## config.mk

```make
export PLATFORM = ihp-sg13g2
export DESIGN_NAME = multicycle_controller
export DESIGN_NICKNAME = d
export VERILOG_FILES = /design/src/rtl/mc_pkg.sv /design/src/rtl/mc_output_decoder.sv /design/src/rtl/multicycle_controller.sv
export SDC_FILE = /design/constraint.sdc
export NUM_CORES = 1
export LEC_CHECK = 0
export ABC_CLOCK_PERIOD_IN_PS = 1300
export BUFFER_PORTS_ARGS = -buffer_cell sg13g2_buf_1
export CELL_PAD_IN_SITES_DETAIL_PLACEMENT = 1
export CELL_PAD_IN_SITES_GLOBAL_PLACEMENT = 1
export CORE_AREA = 18 18 81 84
export DETAILED_ROUTE_END_ITERATION = 10
export DIE_AREA = 0 0 99 102
export MAX_ROUTING_LAYER = Metal4
export PLACE_DENSITY_LB_ADDON = 0.12
export SETUP_SLACK_MARGIN = 0.15
export SYNTH_ARGS = -nofsm -noshare
export SYNTH_HDL_FRONTEND = slang
export SYNTH_SLANG_ARGS = --single-unit
```

## constraint.sdc

```tcl
create_clock -name clk -period 1.3 [get_ports clk]
set_input_delay 0.13 -clock clk [delete_from_list [all_inputs] [get_ports clk]]
set_output_delay 0.13 -clock clk [all_outputs]
set_load 0.05 [all_outputs]
```

## src/rtl/mc_pkg.sv

```systemverilog
// rtl/mc_pkg.sv - shared state, opcode and mux-select encodings for the multicycle controller
package mc_pkg;

  typedef enum logic [3:0] {
    S_INIT      = 4'd0,
    S_IF        = 4'd1,
    S_ID        = 4'd2,
    S_MEM_ADR   = 4'd3,
    S_MEM_RD    = 4'd4,
    S_WB_LW     = 4'd5,
    S_MEM_WR    = 4'd6,
    S_EXEC_R    = 4'd7,
    S_WB_R      = 4'd8,
    S_BEQ       = 4'd9,
    S_JUMP      = 4'd10,
    S_JAL       = 4'd11,
    S_JR        = 4'd12,
    S_EXEC_ADDI = 4'd13,
    S_EXEC_SLTI = 4'd14,
    S_WB_I      = 4'd15
  } state_t;

  localparam logic [5:0] OP_RTYPE = 6'b000000;
  localparam logic [5:0] OP_LW    = 6'b100011;
  localparam logic [5:0] OP_SW    = 6'b101011;
  localparam logic [5:0] OP_BEQ   = 6'b000100;
  localparam logic [5:0] OP_J     = 6'b000010;
  localparam logic [5:0] OP_JAL   = 6'b000011;
  localparam logic [5:0] OP_JR    = 6'b000110;
  localparam logic [5:0] OP_ADDIU = 6'b001001;
  localparam logic [5:0] OP_SLTI  = 6'b001010;

  // alu_op values are also decoded by alu_controller
  localparam logic [1:0] ALU_OP_ADD  = 2'b00;
  localparam logic [1:0] ALU_OP_SUB  = 2'b01;
  localparam logic [1:0] ALU_OP_FUNC = 2'b10;
  localparam logic [1:0] ALU_OP_SLT  = 2'b11;

  localparam logic [1:0] REG_DST_RT = 2'b00;
  localparam logic [1:0] REG_DST_RD = 2'b01;
  localparam logic [1:0] REG_DST_RA = 2'b10;

  localparam logic [1:0] MEM_TO_REG_ALUOUT = 2'b00;
  localparam logic [1:0] MEM_TO_REG_MDR    = 2'b01;
  localparam logic [1:0] MEM_TO_REG_PC     = 2'b10;

  localparam logic [1:0] ALU_SRC_B_REG     = 2'b00;
  localparam logic [1:0] ALU_SRC_B_FOUR    = 2'b01;
  localparam logic [1:0] ALU_SRC_B_IMM     = 2'b10;
  localparam logic [1:0] ALU_SRC_B_IMM_SH2 = 2'b11;

  localparam logic [1:0] PC_SRC_ALU    = 2'b00;
  localparam logic [1:0] PC_SRC_ALUOUT = 2'b01;
  localparam logic [1:0] PC_SRC_JUMP   = 2'b10;
  localparam logic [1:0] PC_SRC_RS     = 2'b11;

  typedef struct packed {
    logic       pc_write;
    logic       pc_write_cond;
    logic       i_or_d;
    logic       mem_read;
    logic       mem_write;
    logic       ir_write;
    logic       reg_write;
    logic [1:0] reg_dst;
    logic [1:0] mem_to_reg;
    logic       alu_src_a;
    logic [1:0] alu_src_b;
    logic [1:0] pc_src;
    logic [1:0] alu_op;
    logic       instr_done;
    logic       illegal_op;
  } ctrl_t;

  function automatic logic op_supported(input logic [5:0] op);
    logic ok;
    case (op)
      OP_RTYPE, OP_LW, OP_SW, OP_BEQ, OP_J,
      OP_JAL, OP_JR, OP_ADDIU, OP_SLTI: ok = 1'b1;
      default:                          ok = 1'b0;
    endcase
    return ok;
  endfunction

endpackage

```

## src/rtl/mc_output_decoder.sv

```systemverilog
// rtl/mc_output_decoder.sv - combinational state to control-word decode
module mc_output_decoder
  import mc_pkg::*;
(
  input  state_t state,
  input  logic   op_bad,
  output ctrl_t  ctrl
);

  always_comb begin
    ctrl = '0;
    case (state)
      S_IF: begin
        ctrl.mem_read  = 1'b1;
        ctrl.ir_write  = 1'b1;
        ctrl.pc_write  = 1'b1;
        ctrl.alu_src_b = ALU_SRC_B_FOUR;
        ctrl.alu_op    = ALU_OP_ADD;
      end
      S_ID: begin
        // branch target is precomputed into ALUOut for a possible beq
        ctrl.alu_src_b  = ALU_SRC_B_IMM_SH2;
        ctrl.alu_op     = ALU_OP_ADD;
        ctrl.illegal_op = op_bad;
        ctrl.instr_done = op_bad;
      end
      S_MEM_ADR, S_EXEC_ADDI, S_EXEC_SLTI: begin
        ctrl.alu_src_a = 1'b1;
        ctrl.alu_src_b = ALU_SRC_B_IMM;
        ctrl.alu_op    = (state == S_EXEC_SLTI) ? ALU_OP_SLT : ALU_OP_ADD;
      end
      S_MEM_RD: begin
        ctrl.mem_read = 1'b1;
        ctrl.i_or_d   = 1'b1;
      end
      S_WB_LW: begin
        ctrl.reg_write  = 1'b1;
        ctrl.mem_to_reg = MEM_TO_REG_MDR;
        ctrl.reg_dst    = REG_DST_RT;
        ctrl.instr_done = 1'b1;
      end
      S_MEM_WR: begin
        ctrl.mem_write  = 1'b1;
        ctrl.i_or_d     = 1'b1;
        ctrl.instr_done = 1'b1;
      end
      S_EXEC_R: begin
        ctrl.alu_src_a = 1'b1;
        ctrl.alu_src_b = ALU_SRC_B_REG;
        ctrl.alu_op    = ALU_OP_FUNC;
      end
      S_WB_R: begin
        ctrl.reg_write  = 1'b1;
        ctrl.reg_dst    = REG_DST_RD;
        ctrl.instr_done = 1'b1;
      end
      S_BEQ: begin
        ctrl.alu_src_a     = 1'b1;
        ctrl.alu_op        = ALU_OP_SUB;
        ctrl.pc_write_cond = 1'b1;
        ctrl.pc_src        = PC_SRC_ALUOUT;
        ctrl.instr_done    = 1'b1;
      end
      S_JUMP: begin
        ctrl.pc_write   = 1'b1;
        ctrl.pc_src     = PC_SRC_JUMP;
        ctrl.instr_done = 1'b1;
      end
      S_JAL: begin
        ctrl.pc_write   = 1'b1;
        ctrl.pc_src     = PC_SRC_JUMP;
        ctrl.reg_write  = 1'b1;
        ctrl.reg_dst    = REG_DST_RA;
        ctrl.mem_to_reg = MEM_TO_REG_PC;
        ctrl.instr_done = 1'b1;
      end
      S_JR: begin
        ctrl.pc_write   = 1'b1;
        ctrl.pc_src     = PC_SRC_RS;
        ctrl.instr_done = 1'b1;
      end
      S_WB_I: begin
        ctrl.reg_write  = 1'b1;
        ctrl.reg_dst    = REG_DST_RT;
        ctrl.mem_to_reg = MEM_TO_REG_ALUOUT;
        ctrl.instr_done = 1'b1;
      end
      default: ctrl = '0;
    endcase
  end

endmodule

```

## src/rtl/multicycle_controller.sv

```systemverilog
// rtl/multicycle_controller.sv - multicycle MIPS-subset sequencer: state register, next state, pc_en
module multicycle_controller
  import mc_pkg::*;
(
  input  logic       clk,
  input  logic       rst_n,
  input  logic [5:0] opcode,
  input  logic       zero,
  output logic       pc_en,
  output logic       pc_write,
  output logic       pc_write_cond,
  output logic       i_or_d,
  output logic       mem_read,
  output logic       mem_write,
  output logic       ir_write,
  output logic       reg_write,
  output logic [1:0] reg_dst,
  output logic [1:0] mem_to_reg,
  output logic       alu_src_a,
  output logic [1:0] alu_src_b,
  output logic [1:0] pc_src,
  output logic [1:0] alu_op,
  output logic       instr_done,
  output logic       illegal_op
);

  state_t state;
  state_t state_nxt;
  ctrl_t  ctrl;
  logic   op_bad;

  assign op_bad = (state == S_ID) && !op_supported(opcode);

  always_ff @(posedge clk or negedge rst_n) begin
    if (!rst_n) state <= S_INIT;
    else        state <= state_nxt;
  end

  always_comb begin
    state_nxt = S_IF;
    case (state)
      S_IF: state_nxt = S_ID;
      S_ID: begin
        case (opcode)
          OP_LW, OP_SW: state_nxt = S_MEM_ADR;
          OP_RTYPE:     state_nxt = S_EXEC_R;
          OP_BEQ:       state_nxt = S_BEQ;
          OP_J:         state_nxt = S_JUMP;
          OP_JAL:       state_nxt = S_JAL;
          OP_JR:        state_nxt = S_JR;
          OP_ADDIU:     state_nxt = S_EXEC_ADDI;
          OP_SLTI:      state_nxt = S_EXEC_SLTI;
          default:      state_nxt = S_IF;
        endcase
      end
      // IR is frozen after IF, so opcode is still valid here
      S_MEM_ADR:   state_nxt = (opcode == OP_SW) ? S_MEM_WR : S_MEM_RD;
      S_MEM_RD:    state_nxt = S_WB_LW;
      S_EXEC_R:    state_nxt = S_WB_R;
      S_EXEC_ADDI: state_nxt = S_WB_I;
      S_EXEC_SLTI: state_nxt = S_WB_I;
      default:     state_nxt = S_IF;
    endcase
  end

  mc_output_decoder u_dec (
    .state  (state),
    .op_bad (op_bad),
    .ctrl   (ctrl)
  );

  assign pc_write      = ctrl.pc_write;
  assign pc_write_cond = ctrl.pc_write_cond;
  assign i_or_d        = ctrl.i_or_d;
  assign mem_read      = ctrl.mem_read;
  assign mem_write     = ctrl.mem_write;
  assign ir_write      = ctrl.ir_write;
  assign reg_write     = ctrl.reg_write;
  assign reg_dst       = ctrl.reg_dst;
  assign mem_to_reg    = ctrl.mem_to_reg;
  assign alu_src_a     = ctrl.alu_src_a;
  assign alu_src_b     = ctrl.alu_src_b;
  assign pc_src        = ctrl.pc_src;
  assign alu_op        = ctrl.alu_op;
  assign instr_done    = ctrl.instr_done;
  assign illegal_op    = ctrl.illegal_op;
  assign pc_en         = ctrl.pc_write | (ctrl.pc_write_cond & zero);

endmodule
```

# Word-level counts from Yosys, hierarchy flattened
# Cells that the tools add are included.
[totals]
out_inout_bits = 21
rom_bits = 0
memories = 0
wordCells = 59
mem_bits_rw = 0
register_bits = 4
input_bits = 9
latch_bits = 0
[op_classes]
eq_ne = 23
div_mod_pow = 0
order_cmp = 0
add_sub_neg = 0
n_bitwise = 2
multipliers = 0
shift = 0
n_mux = 19
n_reduce_logical = 14
[op_table]
columns = ["op", "count"]
rows = [
  ["equality test 4 bit (second input constant)", 8],
  ["one-hot mux 4 bit (8 select lines)", 1],
  ["one-hot mux 4 bit (6 select lines)", 1],
  ["one-hot mux 2 bit (3 select lines)", 3],
  ["equality test 4 x 3 -> 1 bit (second input constant)", 4],
  ["equality test 6 x 2 -> 1 bit (second input constant)", 2],
  ["equality test 6 x 3 -> 1 bit (second input constant)", 2],
  ["equality test 6 x 4 -> 1 bit (second input constant)", 2],
  ["equality test 6 bit (second input constant)", 2],
  ["OR reduction 2 bit", 6],
  ["two-way mux 1 bit", 9],
  ["one-hot mux 3 bit (3 select lines)", 1],
  ["OR reduction 9 bit", 1],
  ["equality test 4 x 2 -> 1 bit (second input constant)", 2],
  ["OR reduction 8 bit", 1],
  ["logical NOT 6 bit", 1],
  ["OR reduction 5 bit", 1],
  ["equality test 4 x 1 -> 1 bit (second input constant)", 1],
  ["two-way mux 2 bit", 2],
  ["one-hot mux 2 bit (2 select lines)", 1],
  ["OR reduction 4 bit", 1],
  ["OR reduction 3 bit", 1],
  ["one-hot mux 1 bit (2 select lines)", 1],
  ["AND 1 bit", 1],
  ["3 further kinds", 3],
]

# Longest topological paths before layout
# Gate-level depths: netlist (run 1).
[logic_depth]
word_depth = 6
depth_mapped = 5
ltp_nobuf = 4

# Cells and area by module
# A second synthesis (run 1) with hierarchy kept.
[hier_totals]
cells_unflattened = 104
hier_area_um2 = 1264.5
[by_module_without_submodules]
columns = ["module", "cells_per_inst", "instances", "area_per_inst_um2"]
rows = [
  ["multicycle_controller", 59, 1, 758.3],
  ["mc_output_decoder", 45, 1, 506.2],
]

# Worst setup path after synthesis (run 1)
# OpenSTA, ideal clock, no wires.
[synth_path]
kind = "register to output"
from = "register state[2]"
to = "output reg_dst[1]"
arrival_ns = 1.271
slack_ns = -0.101
stages_incl_launch_ff = 5
n_path_buf = 2
path_cell_list = "dfrbpq_1 > buf_2 > nand2b_1 > nor3_1 > buf_1"
[synth_via]
elab_chain_len = 3
word_cells_on_any_way = 6
classes_between = "eq/ne: 4; mux: 1; reduce/logical: 1"
[synth_rtl]
columns = ["element", "line_no", "text"]
rows = [
  ["from (decl)", "multicycle_controller.sv:27", "state_t state;"],
  ["from (signal assigned)", "multicycle_controller.sv:36", "else state <= state_nxt;"],
  ["equality test 4 bit / equality test 4 x 3 -> 1 bit (equally long branches)", "mc_output_decoder.sv:12", "case (state)"],
  ["OR reduction 2 bit (no line)", "-", ""],
  ["one-hot mux 3 bit (3 select lines) *", "mc_output_decoder.sv:12", ""],
  ["to (decl)", "multicycle_controller.sv:17", "output logic [1:0] reg_dst,"],
]
# Every way passes the cells marked *; elsewhere a longest branch is shown, timed or not.

# Worst setup path in the final report (run 1)
[layout_path]
from = "register state[0]"
to = "output pc_en"
[layout_via]
elab_chain_len = 4
word_cells_on_any_way = 10
classes_between = "eq/ne: 5; mux: 2; bitwise: 2; reduce/logical: 1"
[layout_rtl]
columns = ["element", "line_no", "text"]
rows = [
  ["equality test 4 x 1 -> 1 bit / equality test 4 bit (equally long branches)", "mc_output_decoder.sv:12", ""],
  ["OR reduction 4 bit (no line) / two-way mux 1 bit (equally long branches)", "-", ""],
  ["two-way mux 1 bit / AND 1 bit (equally long branches)", "mc_output_decoder.sv:12, multicycle_controller.sv:87", ""],
  ["OR 1 bit *", "multicycle_controller.sv:87", "assign pc_en = ctrl.pc_write | (ctrl.pc_write_cond & zero);"],
  ["to (decl)", "multicycle_controller.sv:9", "output logic pc_en,"],
]
# Marked as above.

==> results of run 1 <==
where the power goes:
part / internal (uW) / total, uW / switching [uW]
Clock: 45.0 / 76.9 / 31.8
Combinational: 721 / 1700 / 983
Sequential: 253 / 311 / 58.3
timing repair:
| action | CTS | global route |
|---|---|---|
| endpoints found under the setup margin | 15 | 13 |
| resized for setup | 13 | 15 |
| pin swaps | 1 | 5 |
| setup buffers | 2 | 7 |
layout make-up:
class	instances	share of cell area
timing repair buffer	52	0.320
sequential	4	0.110
inverter	6	0.0217
multi-input combinational	92	0.534
clock buffer	3	0.0148
layer usage:
layer,share of wire,track usage
Metal5,0,-
Metal4,0.019,0
Metal3,0.41,0.0803
Metal2,0.57,0.126
cells in the final DEF, fill, tap and decap left out, drive strengths merged:
| cell type | n |
|---|---|
| a21o | 6 |
| nor3 | 6 |
| nor2b | 7 |
| mux2 | 2 |
| a21oi | 7 |
| xor2 | 2 |
| or4 | 2 |
| nor4 | 2 |
| nand2 | 8 |
| a221oi | 2 |
| nand3 | 2 |
| nand4 | 1 |
| and3 | 2 |
| nand2b | 7 |
| xnor2 | 1 |
| dfrbpq | 4 |
| and4 | 1 |
| nor2 | 11 |
| a22oi | 3 |
| or2 | 2 |
| inv | 6 |
| o21ai | 13 |
| buf | 55 |
| and2 | 2 |
| nand3b | 3 |
logic make-up (layout without fill, tap and decap cells):
logic type             Yosys count  in the layout  synth area share
AO/OA/AOI/OAI                   31             31             0.248
XOR/XNOR                         3              3            0.0332
buffers and inverters           17             61             0.142
flip-flops                       4              4             0.149
multiplexers                     2              2            0.0277
AND/OR/NAND/NOR                 56             56             0.400
through the flow:
| step | total power (uW) | utilization |
|---|---|---|
| global placement | 1800 | 0.411 |
| CTS | 1950 | 0.430 |
| finish | 2090 | 0.459 |
| floorplan | 1300 | - |
| global route | 2230 | 0.459 |
| detailed placement | 1810 | 0.411 |
how the worst max path moves through the flow:
stage          cells past startpoint  slack [ns]      from          to
6_report                           6        0.21  state[0]       pc_en
5_1_grt                            6        0.13  state[3]  instr_done
4_1_cts                            4        0.16  state[3]   alu_op[1]
3_5_place_dp                       5        0.18  state[1]   alu_op[0]
3_3_place_gp                       5        0.20  state[0]       pc_en
2_1_floorplan                      4        0.14  state[2]  reg_dst[1]
==> results.tsv, run 1 <==
stage	metric	value	unit
outcome	status	completed	
synthesis	yosysTopAreaCell	sg13g2_dfrbpq_1	
timing	hold_viol	0	
hold_path	worst_hold_path_type	in -> async	
die	core.rowCount	17	
place	post-place-ws	0.183	ns
die	design.portCount	30	
drt	metal2Wirelength	2.14	mm
timing	worst-slew-pin-transition	0.224	ns
synthesis	synthesis.nets	122	
final_layout	final-seq-area	203	um2
place	placed_cell_area	1650	um2
final_layout	multiInputGateArea	982	um2
final_layout	top_register	state	
grt	antenna_found_initial	0	
drt	routed_wirelength	3.75	mm
final_layout	fin_area	1840	um2
timing	final.setup.worst_slack	0.206	ns
final_layout	top_registers	state (4)	
setup_path	r2r_slack	0.31	ns
drt	wl_metal4	70	um
power_and_ir_drop	vdd_drop_max	7.32	mV
timing	clock-skew-final	0.00712	ns
timing	max_clock_freq	914	MHz
die	die-width	99	um
timing	setup_violating_endpoint_count_in_the_final_report	0	
grt	global_route_wire_length_before_repair	5.85	mm
final_layout	areaGrowthSynthToFinish	40.2	%
setup_path	setup.worst_path.class	reg -> out	
die	die-height	102	um
timing	rsz0062_at_grt	yes	
setup_path	crit_buf_inv	2	
grt	track_usage	0.0698	
timing	fanout_violations	0	
cts	number_of_clock_sinks	4	
place	io_buf_count	29	
drt	drc	0	
cts	cts_h_tree_depth	1	
synthesis	syn_inst	113	
place	weighted_congestion_reported_at_the_end_of_routability_driven_placement	0.571	
synthesis	synthesis.area	1310	um2
final_layout	number_of_flip_flops_under_the_largest_register_name	4	
final_layout	layout.filler_cells	325	
timing	timing.slew.headroom	0.911	
final_layout	drive_above_1_share	0.261	
timing	slew_viol_final	0	
cts	worst_skew_pair.late_latency	0.14	ns
setup_path	r2r-start	state[3]	
setup_path	reg2reg_to	state[3]	
cts	cts_root_buf	sg13g2_buf_2	
die	tap_cells	0	
final_layout	num_antenna_cells	0	
drt	vias_per_cell	5.86	
setup_path	reg2regPathDepth	6	
setup_path	end_kind	output port	
setup_path	critPathMaxStageDelay	0.23	ns
final_layout	post_layout_nonfiller_instances	157	
cts	cts_inserted_buffers	3	
place	dp_cells	145	
cts	cts_hold_buf	0	
synthesis	synth_top_area_frac	0.149	
synthesis	synth_area_per_cell	11.6	um2
drt	first_iter_violations	57	
setup_path	crit_family	flip-flops	
timing	final_min_period_over_clock_period	0.841	
synthesis	synthMostInstantiatedCell	sg13g2_o21ai_1	
grt	vias_in_the_first_global_route	955	
run	timing.max_cap.violations	0	
setup_path	critPathMaxFanout	8	
power_and_ir_drop	power_density	1140	nW/um2
setup_path	worst-endpoint-arrival	0.96	ns
die	core_area	4010	um2
synthesis	ys_dominant_reg_cell	sg13g2_dfrbpq_1	
drt	post_drt_wl_per_cell	23.9	um
timing	setup_tns	0	ns
synthesis	ys_top_cells_by_count	13 x sg13g2_o21ai_1, 11 x sg13g2_nor2_1, 8 x sg13g2_nand2_1, 7 x sg13g2_nand2b_1, 7 x sg13g2_nor2b_1	
setup_path	slowest_stage	sg13g2_dfrbpq_2	
grt	maximum_number_of_pins_on_one_net_before_global_route_repair	9	
setup_path	worstSetupStartpointType	register	
cts	tritoncts	built	
synthesis	synth.yosys.seq_area_share	0.149	
drt	sum_of_metal3_wire_segment_lengths_after_detailed_routing	1.54	mm
drt	drtAntennaViolNets	0	
setup_path	required	1.17	ns
drt	firstDrtPassIters	4	
timing	finalCriticalPeriod	1.09	ns
final_layout	numnets_final	168	
synthesis	yosys-top-cells-area	sg13g2_dfrbpq_1 15%, sg13g2_o21ai_1 9.0%, sg13g2_nor2_1 6.1%	
power_and_ir_drop	total_leakage_power	0.130	uW
grt	grt-ovfl-total	0	
setup_path	critical_path.cell_chain	buf_1 -> nand3b_1 -> o21ai_1 -> mux2_1 -> a21o_1 -> buf_8	
die	floorplan.initialDensity	0.327	
place	place.detailed.hpwl	2.93	mm
drt	num_vias	920	
synthesis	count_of_distinct_cell_types_in_the_synthesized_netlist	30	
synthesis	ys_seq_elements	4	
synthesis	synth_warnings	1	
cts	clk_pin_slew_worst_paths	0.04	ns
die	floorplan.die_area	10100	um2
timing	hold_slack	0.229	ns
cts	cts.path.max_buffers	2	
No activity file was read; power rests on OpenSTA's default activity.
==> run 2, diff against run 1 <==
--- a/config.mk
+++ b/config.mk
@@ -5,7 +5,8 @@
 export SDC_FILE = /design/constraint.sdc
 export NUM_CORES = 1
 export LEC_CHECK = 0
-export ABC_CLOCK_PERIOD_IN_PS = 1300
+export ABC_AREA = 1
+export ABC_CLOCK_PERIOD_IN_PS = 1070
 export BUFFER_PORTS_ARGS = -buffer_cell sg13g2_buf_1
 export CELL_PAD_IN_SITES_DETAIL_PLACEMENT = 1
 export CELL_PAD_IN_SITES_GLOBAL_PLACEMENT = 1
==> constraint.sdc (replaced) <==
create_clock -name clk -period 1.07 [get_ports clk]
set_input_delay 0.107 -clock clk [delete_from_list [all_inputs] [get_ports clk]]
set_output_delay 0.107 -clock clk [all_outputs]
set_load 0.05 [all_outputs]
==> results.tsv, run 2 <==
stage	metric	value	unit	change
outcome	status	finished with violations		
outcome	violations	negative setup slack		
synthesis	yosysTopAreaCell	sg13g2_dfrbpq_1		
cts	clk_pin_slew_worst_paths	0.04	ns	about the same
setup_path	worst-endpoint-arrival	1.01	ns	+0.05 ns
timing	fanout_violations	0		unchanged
timing	slew_viol_final	0		unchanged
final_layout	layout.filler_cells	322		-0.92%
grt	grt-ovfl-total	0		unchanged
final_layout	final-seq-area	203	um2	unchanged
final_layout	numnets_final	176		+4.8%
die	tap_cells	0		unchanged
grt	global_route_wire_length_before_repair	5.23	mm	-11%
die	die-height	102	um	unchanged
timing	setup_violating_endpoint_count_in_the_final_report	7		+7
cts	number_of_clock_sinks	4		unchanged
place	weighted_congestion_reported_at_the_end_of_routability_driven_placement	0.591		+3.6%
final_layout	top_register	state		
timing	final.setup.worst_slack	-0.0420	ns	-0.248 ns
final_layout	multiInputGateArea	742	um2	-24%
synthesis	synth_top_area_frac	0.186		+0.0365
drt	num_vias	866		-5.9%
drt	routed_wirelength	3.74	mm	-0.27%
hold_path	worst_hold_path_type	in -> async		
timing	clock-skew-final	0.00948	ns	+0.00236 ns
place	place.detailed.hpwl	2.48	mm	-15%
setup_path	required	0.96	ns	-0.21 ns
timing	max_clock_freq	899	MHz	
drt	post_drt_wl_per_cell	22.5	um	-5.7%
drt	vias_per_cell	5.22		-11%
place	io_buf_count	29		unchanged
synthesis	syn_inst	102		-9.7%
final_layout	mostFrequentLayoutCells	33 x sg13g2_buf_1, 21 x sg13g2_buf_8, 14 x sg13g2_nand2_1		
grt	maximum_number_of_pins_on_one_net_before_global_route_repair	8		-1
cts	cts.path.max_buffers	2		unchanged
die	core.rowCount	17		unchanged
synthesis	ys_top_cells_by_count	21 x sg13g2_nand2_1, 17 x sg13g2_nor2_1, 14 x sg13g2_inv_1, 9 x sg13g2_nand3_1		
synthesis	count_of_distinct_cell_types_in_the_synthesized_netlist	25		-17%
cts	cts_root_buf	sg13g2_buf_2		
grt	antenna_found_initial	0		unchanged
final_layout	top_registers	state (4)		
synthesis	ys_seq_elements	4		unchanged
power_and_ir_drop	power_density	1140	nW/um2	+0.59%
drt	sum_of_metal3_wire_segment_lengths_after_detailed_routing	1.24	mm	-19%
timing	rsz0062_at_grt	yes		
synthesis	synthMostInstantiatedCell	sg13g2_nand2_1		
final_layout	number_of_flip_flops_under_the_largest_register_name	4		unchanged
setup_path	critPathMaxFanout	5		-3
grt	track_usage	0.0652		-0.00461
power_and_ir_drop	total_leakage_power	0.129	uW	-0.69%
synthesis	synthesis.area	1050	um2	-20%
final_layout	num_antenna_cells	0		unchanged
cts	cts_h_tree_depth	1		unchanged
setup_path	end_kind	output port		
die	die-width	99	um	unchanged
drt	wl_metal4	157	um	+120%
synthesis	synth_area_per_cell	10.3	um2	-11%
drt	drtAntennaViolNets	0		unchanged
timing	worst-slew-pin-transition	0.191	ns	-0.0327 ns
synthesis	yosys-top-cells-area	sg13g2_dfrbpq_1 19%, sg13g2_nand2_1 14%, sg13g2_nor2_1 12%		
synthesis	synth.yosys.seq_area_share	0.186		+0.0365
timing	final_min_period_over_clock_period	1.04		
synthesis	ys_dominant_reg_cell	sg13g2_dfrbpq_1		
power_and_ir_drop	vdd_drop_max	5.03	mV	-31%
timing	setup_tns	-0.0884	ns	-0.0884 ns
cts	cts_inserted_buffers	3		unchanged
setup_path	setup.worst_path.class	reg -> out		
cts	cts_hold_buf	0		unchanged
drt	dr.max_layer_used	Metal4		
final_layout	most_common_library_cell_in_the_layout_ignoring_fill_and_taps	sg13g2_buf_1		
drt	metal2Wirelength	2.34	mm	+9.4%
timing	timing.slew.headroom	0.924		+0.0130
die	floorplan.initialDensity	0.263		-0.0643
final_layout	drive_above_1_share	0.452		+0.191
timing	hold_viol	0		unchanged
final_layout	fin_area	1940	um2	+5.4%
die	floorplan.die_area	10100	um2	unchanged
drt	first_iter_violations	85		+49%
cts	worst_skew_pair.late_latency	0.15	ns	about the same
timing	finalCriticalPeriod	1.11	ns	
drt	drc	0		unchanged
cts	tritoncts	built		
die	design.portCount	30		unchanged
setup_path	worstSetupStartpointType	register		
grt	vias_in_the_first_global_route	839		-12%
drt	firstDrtPassIters	4		unchanged
synthesis	synthesis.nets	111		-9.0%
place	placed_cell_area	1370	um2	-17%
run	timing.max_cap.violations	0		unchanged
synthesis	synth_warnings	1		unchanged
final_layout	areaGrowthSynthToFinish	84.0	%	
die	core_area	4010	um2	unchanged
==> run 2: cell types whose count changed after synthesis, sizes merged, moves of 4 or more <==
cell,change
nand2,+16
inv,+13
nor2,+11
buf,-9
o21ai,-8
nand3,+7
a21o,-5
nand2b,-5
nor2b,-5
a21oi,-4
==> run 2: where the power goes <==
group	switching, uW	internal (uW)
sequential	67.4	293
combinational	974	769
clock	49.9	65.4
total	1090	1130
==> run 2: critical path, cell delays in order (launching register included) <==
cell             delay (ns)
sg13g2_dfrbpq_2        0.22
sg13g2_nor2_2          0.11
sg13g2_nand3_1         0.14
sg13g2_o21ai_1         0.09
sg13g2_nand2b_2        0.13
sg13g2_a21o_2          0.08
sg13g2_buf_8           0.09
==> run 2: kinds of logic (layout without fill, tap and decap cells) <==
| group | count (synthesis) | in the layout | share of synthesized area |
|---|---|---|---|
| simple gates | 67 | 67 | 0.549 |
| buf+inv | 21 | 85 | 0.170 |
| compound gates | 9 | 9 | 0.0809 |
| flops | 4 | 4 | 0.186 |
| xor+xnor | 1 | 1 | 0.0138 |
==> run 2: layer usage <==
layer   track usage  up-vias
Metal1            -      446
Metal2        0.139      400
Metal3       0.0583       20
Metal4            0        0
Metal5            -        -
==> run 2: worst paths after layout <==
path                                 from       end  slack (ns)  cells after the start
worst max register to register   state[0]  state[1]        0.03                     12
worst min-delay path                rst_n  state[2]        0.19                      1
worst max-delay path             state[1]     pc_en       -0.04                      6
max in group asynchronous           rst_n  state[0]        0.84                      1
min in group clk                opcode[4]  state[1]        0.29                      5
worst min register to register   state[2]  state[2]        0.51                      4
==> run 2: layout make-up <==
type	count	share of cell area
clock buffer	4	0.0178
inverter	19	0.0720
multi-input combinational	77	0.383
sequential	4	0.105
timing repair buffer	62	0.423
==> run 2: per-stage QoR <==
step	utilization	total power, uW	worst slack [ns]	cells	hold WS (ns)
3_5_place_dp	0.341	1640	0.0802	131	0.354
3_3_place_gp	0.341	1650	0.0687	131	0.366
5_1_grt	0.484	2330	-0.112	166	0.199
4_1_cts	0.425	1990	0.00818	156	0.211
6_report	0.484	2220	-0.0420	166	0.194
2_1_floorplan	-	1190	-0.310	102	0.204
==> run 2: timing repair <==
action / CTS / global route
pin swaps: 6 / 9
setup endpoints to repair: 21 / 24
resized for setup: 38 / 30
setup buffers: 21 / 10
hold endpoints to repair: 0 / 0
==> run 3, diff against run 2 <==
--- a/config.mk
+++ b/config.mk
@@ -15,6 +15,7 @@
 export DIE_AREA = 0 0 99 102
 export MAX_ROUTING_LAYER = Metal4
 export PLACE_DENSITY_LB_ADDON = 0.12
+export RECOVER_POWER = 100
 export SETUP_SLACK_MARGIN = 0.15
 export SYNTH_ARGS = -nofsm -noshare
 export SYNTH_HDL_FRONTEND = slang
==> results.tsv, run 3 (same netlist as run 2, synthesis figures left out) <==
stage	metric	value	unit	change
outcome	status	finished with violations		
outcome	violations	negative setup slack		
timing	final.setup.worst_slack	-0.0443	ns	-0.00226 ns
cts	cts_h_tree_depth	1		unchanged
final_layout	layout.filler_cells	324		+0.62%
timing	slew_viol_final	0		unchanged
die	tap_cells	0		unchanged
place	weighted_congestion_reported_at_the_end_of_routability_driven_placement	0.591		unchanged
power_and_ir_drop	power_density	1150	nW/um2	+0.26%
timing	worst-slew-pin-transition	0.189	ns	-0.00270 ns
final_layout	number_of_flip_flops_under_the_largest_register_name	4		unchanged
grt	antenna_found_initial	0		unchanged
final_layout	mostFrequentLayoutCells	34 x sg13g2_buf_1, 20 x sg13g2_buf_8, 14 x sg13g2_nand2_1		
setup_path	setup.worst_path.class	reg -> out		
final_layout	top_registers	state (4)		
final_layout	most_common_library_cell_in_the_layout_ignoring_fill_and_taps	sg13g2_buf_1		
timing	finalCriticalPeriod	1.11	ns	+0.00226 ns
cts	tritoncts	built		
run	timing.max_cap.violations	0		unchanged
place	placed_cell_area	1370	um2	unchanged
place	place.detailed.hpwl	2.48	mm	unchanged
drt	num_vias	867		+0.12%
cts	cts.path.max_buffers	2		unchanged
die	floorplan.initialDensity	0.263		unchanged
final_layout	areaGrowthSynthToFinish	81.8	%	
timing	fanout_violations	0		unchanged
cts	clk_pin_slew_worst_paths	0.04	ns	about the same
setup_path	required	0.96	ns	about the same
grt	vias_in_the_first_global_route	839		unchanged
final_layout	drive_above_1_share	0.434		-0.0181
cts	cts_hold_buf	0		unchanged
setup_path	r2r_slack	0.02	ns	about the same
final_layout	fin_area	1920	um2	-1.2%
die	die-height	102	um	unchanged
final_layout	num_antenna_cells	0		unchanged
die	floorplan.die_area	10100	um2	unchanged
grt	grt-ovfl-total	0		unchanged
hold_path	worst_hold_path_type	in -> async		
die	core.rowCount	17		unchanged
cts	cts_root_buf	sg13g2_buf_2		
drt	post_drt_wl_per_cell	22.7	um	+0.72%
setup_path	critPathMaxFanout	5		unchanged
timing	rsz0062_at_grt	yes		
die	design.portCount	30		unchanged
die	core_area	4010	um2	unchanged
power_and_ir_drop	total_power	2200	uW	-0.96%
timing	clock-skew-final	0.00923	ns	-0.000251 ns
setup_path	reg2regPathDepth	12		unchanged
final_layout	top_register	state		
power_and_ir_drop	vdd_drop_max	5.07	mV	+0.83%
drt	vias_per_cell	5.22		+0.12%
setup_path	worst-endpoint-arrival	1.01	ns	about the same
cts	worst_skew_pair.late_latency	0.15	ns	about the same
drt	drc	0		unchanged
drt	routed_wirelength	3.77	mm	+0.72%
timing	timing.slew.headroom	0.925		+0.00107
drt	first_iter_violations	69		-19%
timing	setup_violating_endpoint_count_in_the_final_report	7		unchanged
grt	global_route_wire_length_before_repair	5.23	mm	unchanged
drt	firstDrtPassIters	4		unchanged
setup_path	r2r-start	state[0]		
setup_path	end_kind	output port		
timing	hold_slack	0.195	ns	+0.000702 ns
power_and_ir_drop	total_leakage_power	0.130	uW	+0.58%
setup_path	reg2reg_to	state[1]		
cts	cts_inserted_buffers	3		unchanged
grt	maximum_number_of_pins_on_one_net_before_global_route_repair	8		unchanged
timing	final_min_period_over_clock_period	1.04		+0.00211
place	io_buf_count	29		unchanged
drt	drtAntennaViolNets	0		unchanged
timing	max_clock_freq	897	MHz	-0.20%
timing	hold_viol	0		unchanged
die	die-width	99	um	unchanged
cts	number_of_clock_sinks	4		unchanged
grt	track_usage	0.0652		unchanged
setup_path	worstSetupStartpointType	register		
final_layout	numnets_final	176		unchanged
## run 3: cell types whose count changed in the layout (fill, tap and decap cells not counted)
cell,previous run,this run
sg13g2_buf_1,33,34
sg13g2_nor2_1,9,11
sg13g2_buf_8,21,20
sg13g2_nor2_2,13,11
## run 3: layer usage
| metal | GRT usage | up-vias | wire length [um] |
|---|---|---|---|
| Metal2 | 0.139 | 400 | 2390 |
| Metal3 | 0.0583 | 21 | 1250 |
| Metal4 | 0 | 0 | 126 |
| Metal1 | - | 446 | - |
| Metal5 | - | - | 0 |
## run 3: worst max path at each step
stage,start,to,slack (ns),cells past startpoint
floorplan,state[3],pc_en,-0.31,7
global placement,state[1],pc_write,0.07,5
detailed placement,state[1],pc_write,0.08,5
CTS,state[0],pc_en,0.008,6
global route,state[1],reg_write,-0.11,8
finish,state[1],pc_en,-0.04,6
## run 3: worst max-delay path, stage by stage (launching register included)
cell	delay, ns
sg13g2_dfrbpq_2	0.22
sg13g2_nor2_2	0.11
sg13g2_nand3_1	0.14
sg13g2_o21ai_1	0.09
sg13g2_nand2b_2	0.13
sg13g2_a21o_2	0.08
sg13g2_buf_8	0.09
## run 3: metrics by stage
stage	setup slack (ns)	TNS, ns	std cells	util
after floorplan	-0.310	-0.922	102	-
after global placement	0.0687	0	131	0.341
after detailed placement	0.0802	0	131	0.341
after CTS	0.00818	0	156	0.425
after global routing	-0.112	-0.895	166	0.478
final	-0.0443	-0.101	166	0.478
## run 3: power by group
part / internal (uW) / switching [uW]
logic: 753 / 970
registers: 293 / 66.3
clock network: 65.4 / 49.5
## run 3: timing repair
action / in CTS / in global routing
setup buffers: 21 / 10
pin swaps: 6 / 9
hold endpoints to repair: 0 / 0
gates resized for setup: 38 / 30
endpoints found under the setup margin: 21 / 24
## run 3: layout make-up
cell class | count | area [um2] | share of cell area
inverters | 19 | 140 | 0.0729
multi-input cells | 77 | 735 | 0.384
clock buffers | 4 | 34.5 | 0.0180
repair buffers | 62 | 804 | 0.420
flip-flops and latches | 4 | 203 | 0.106
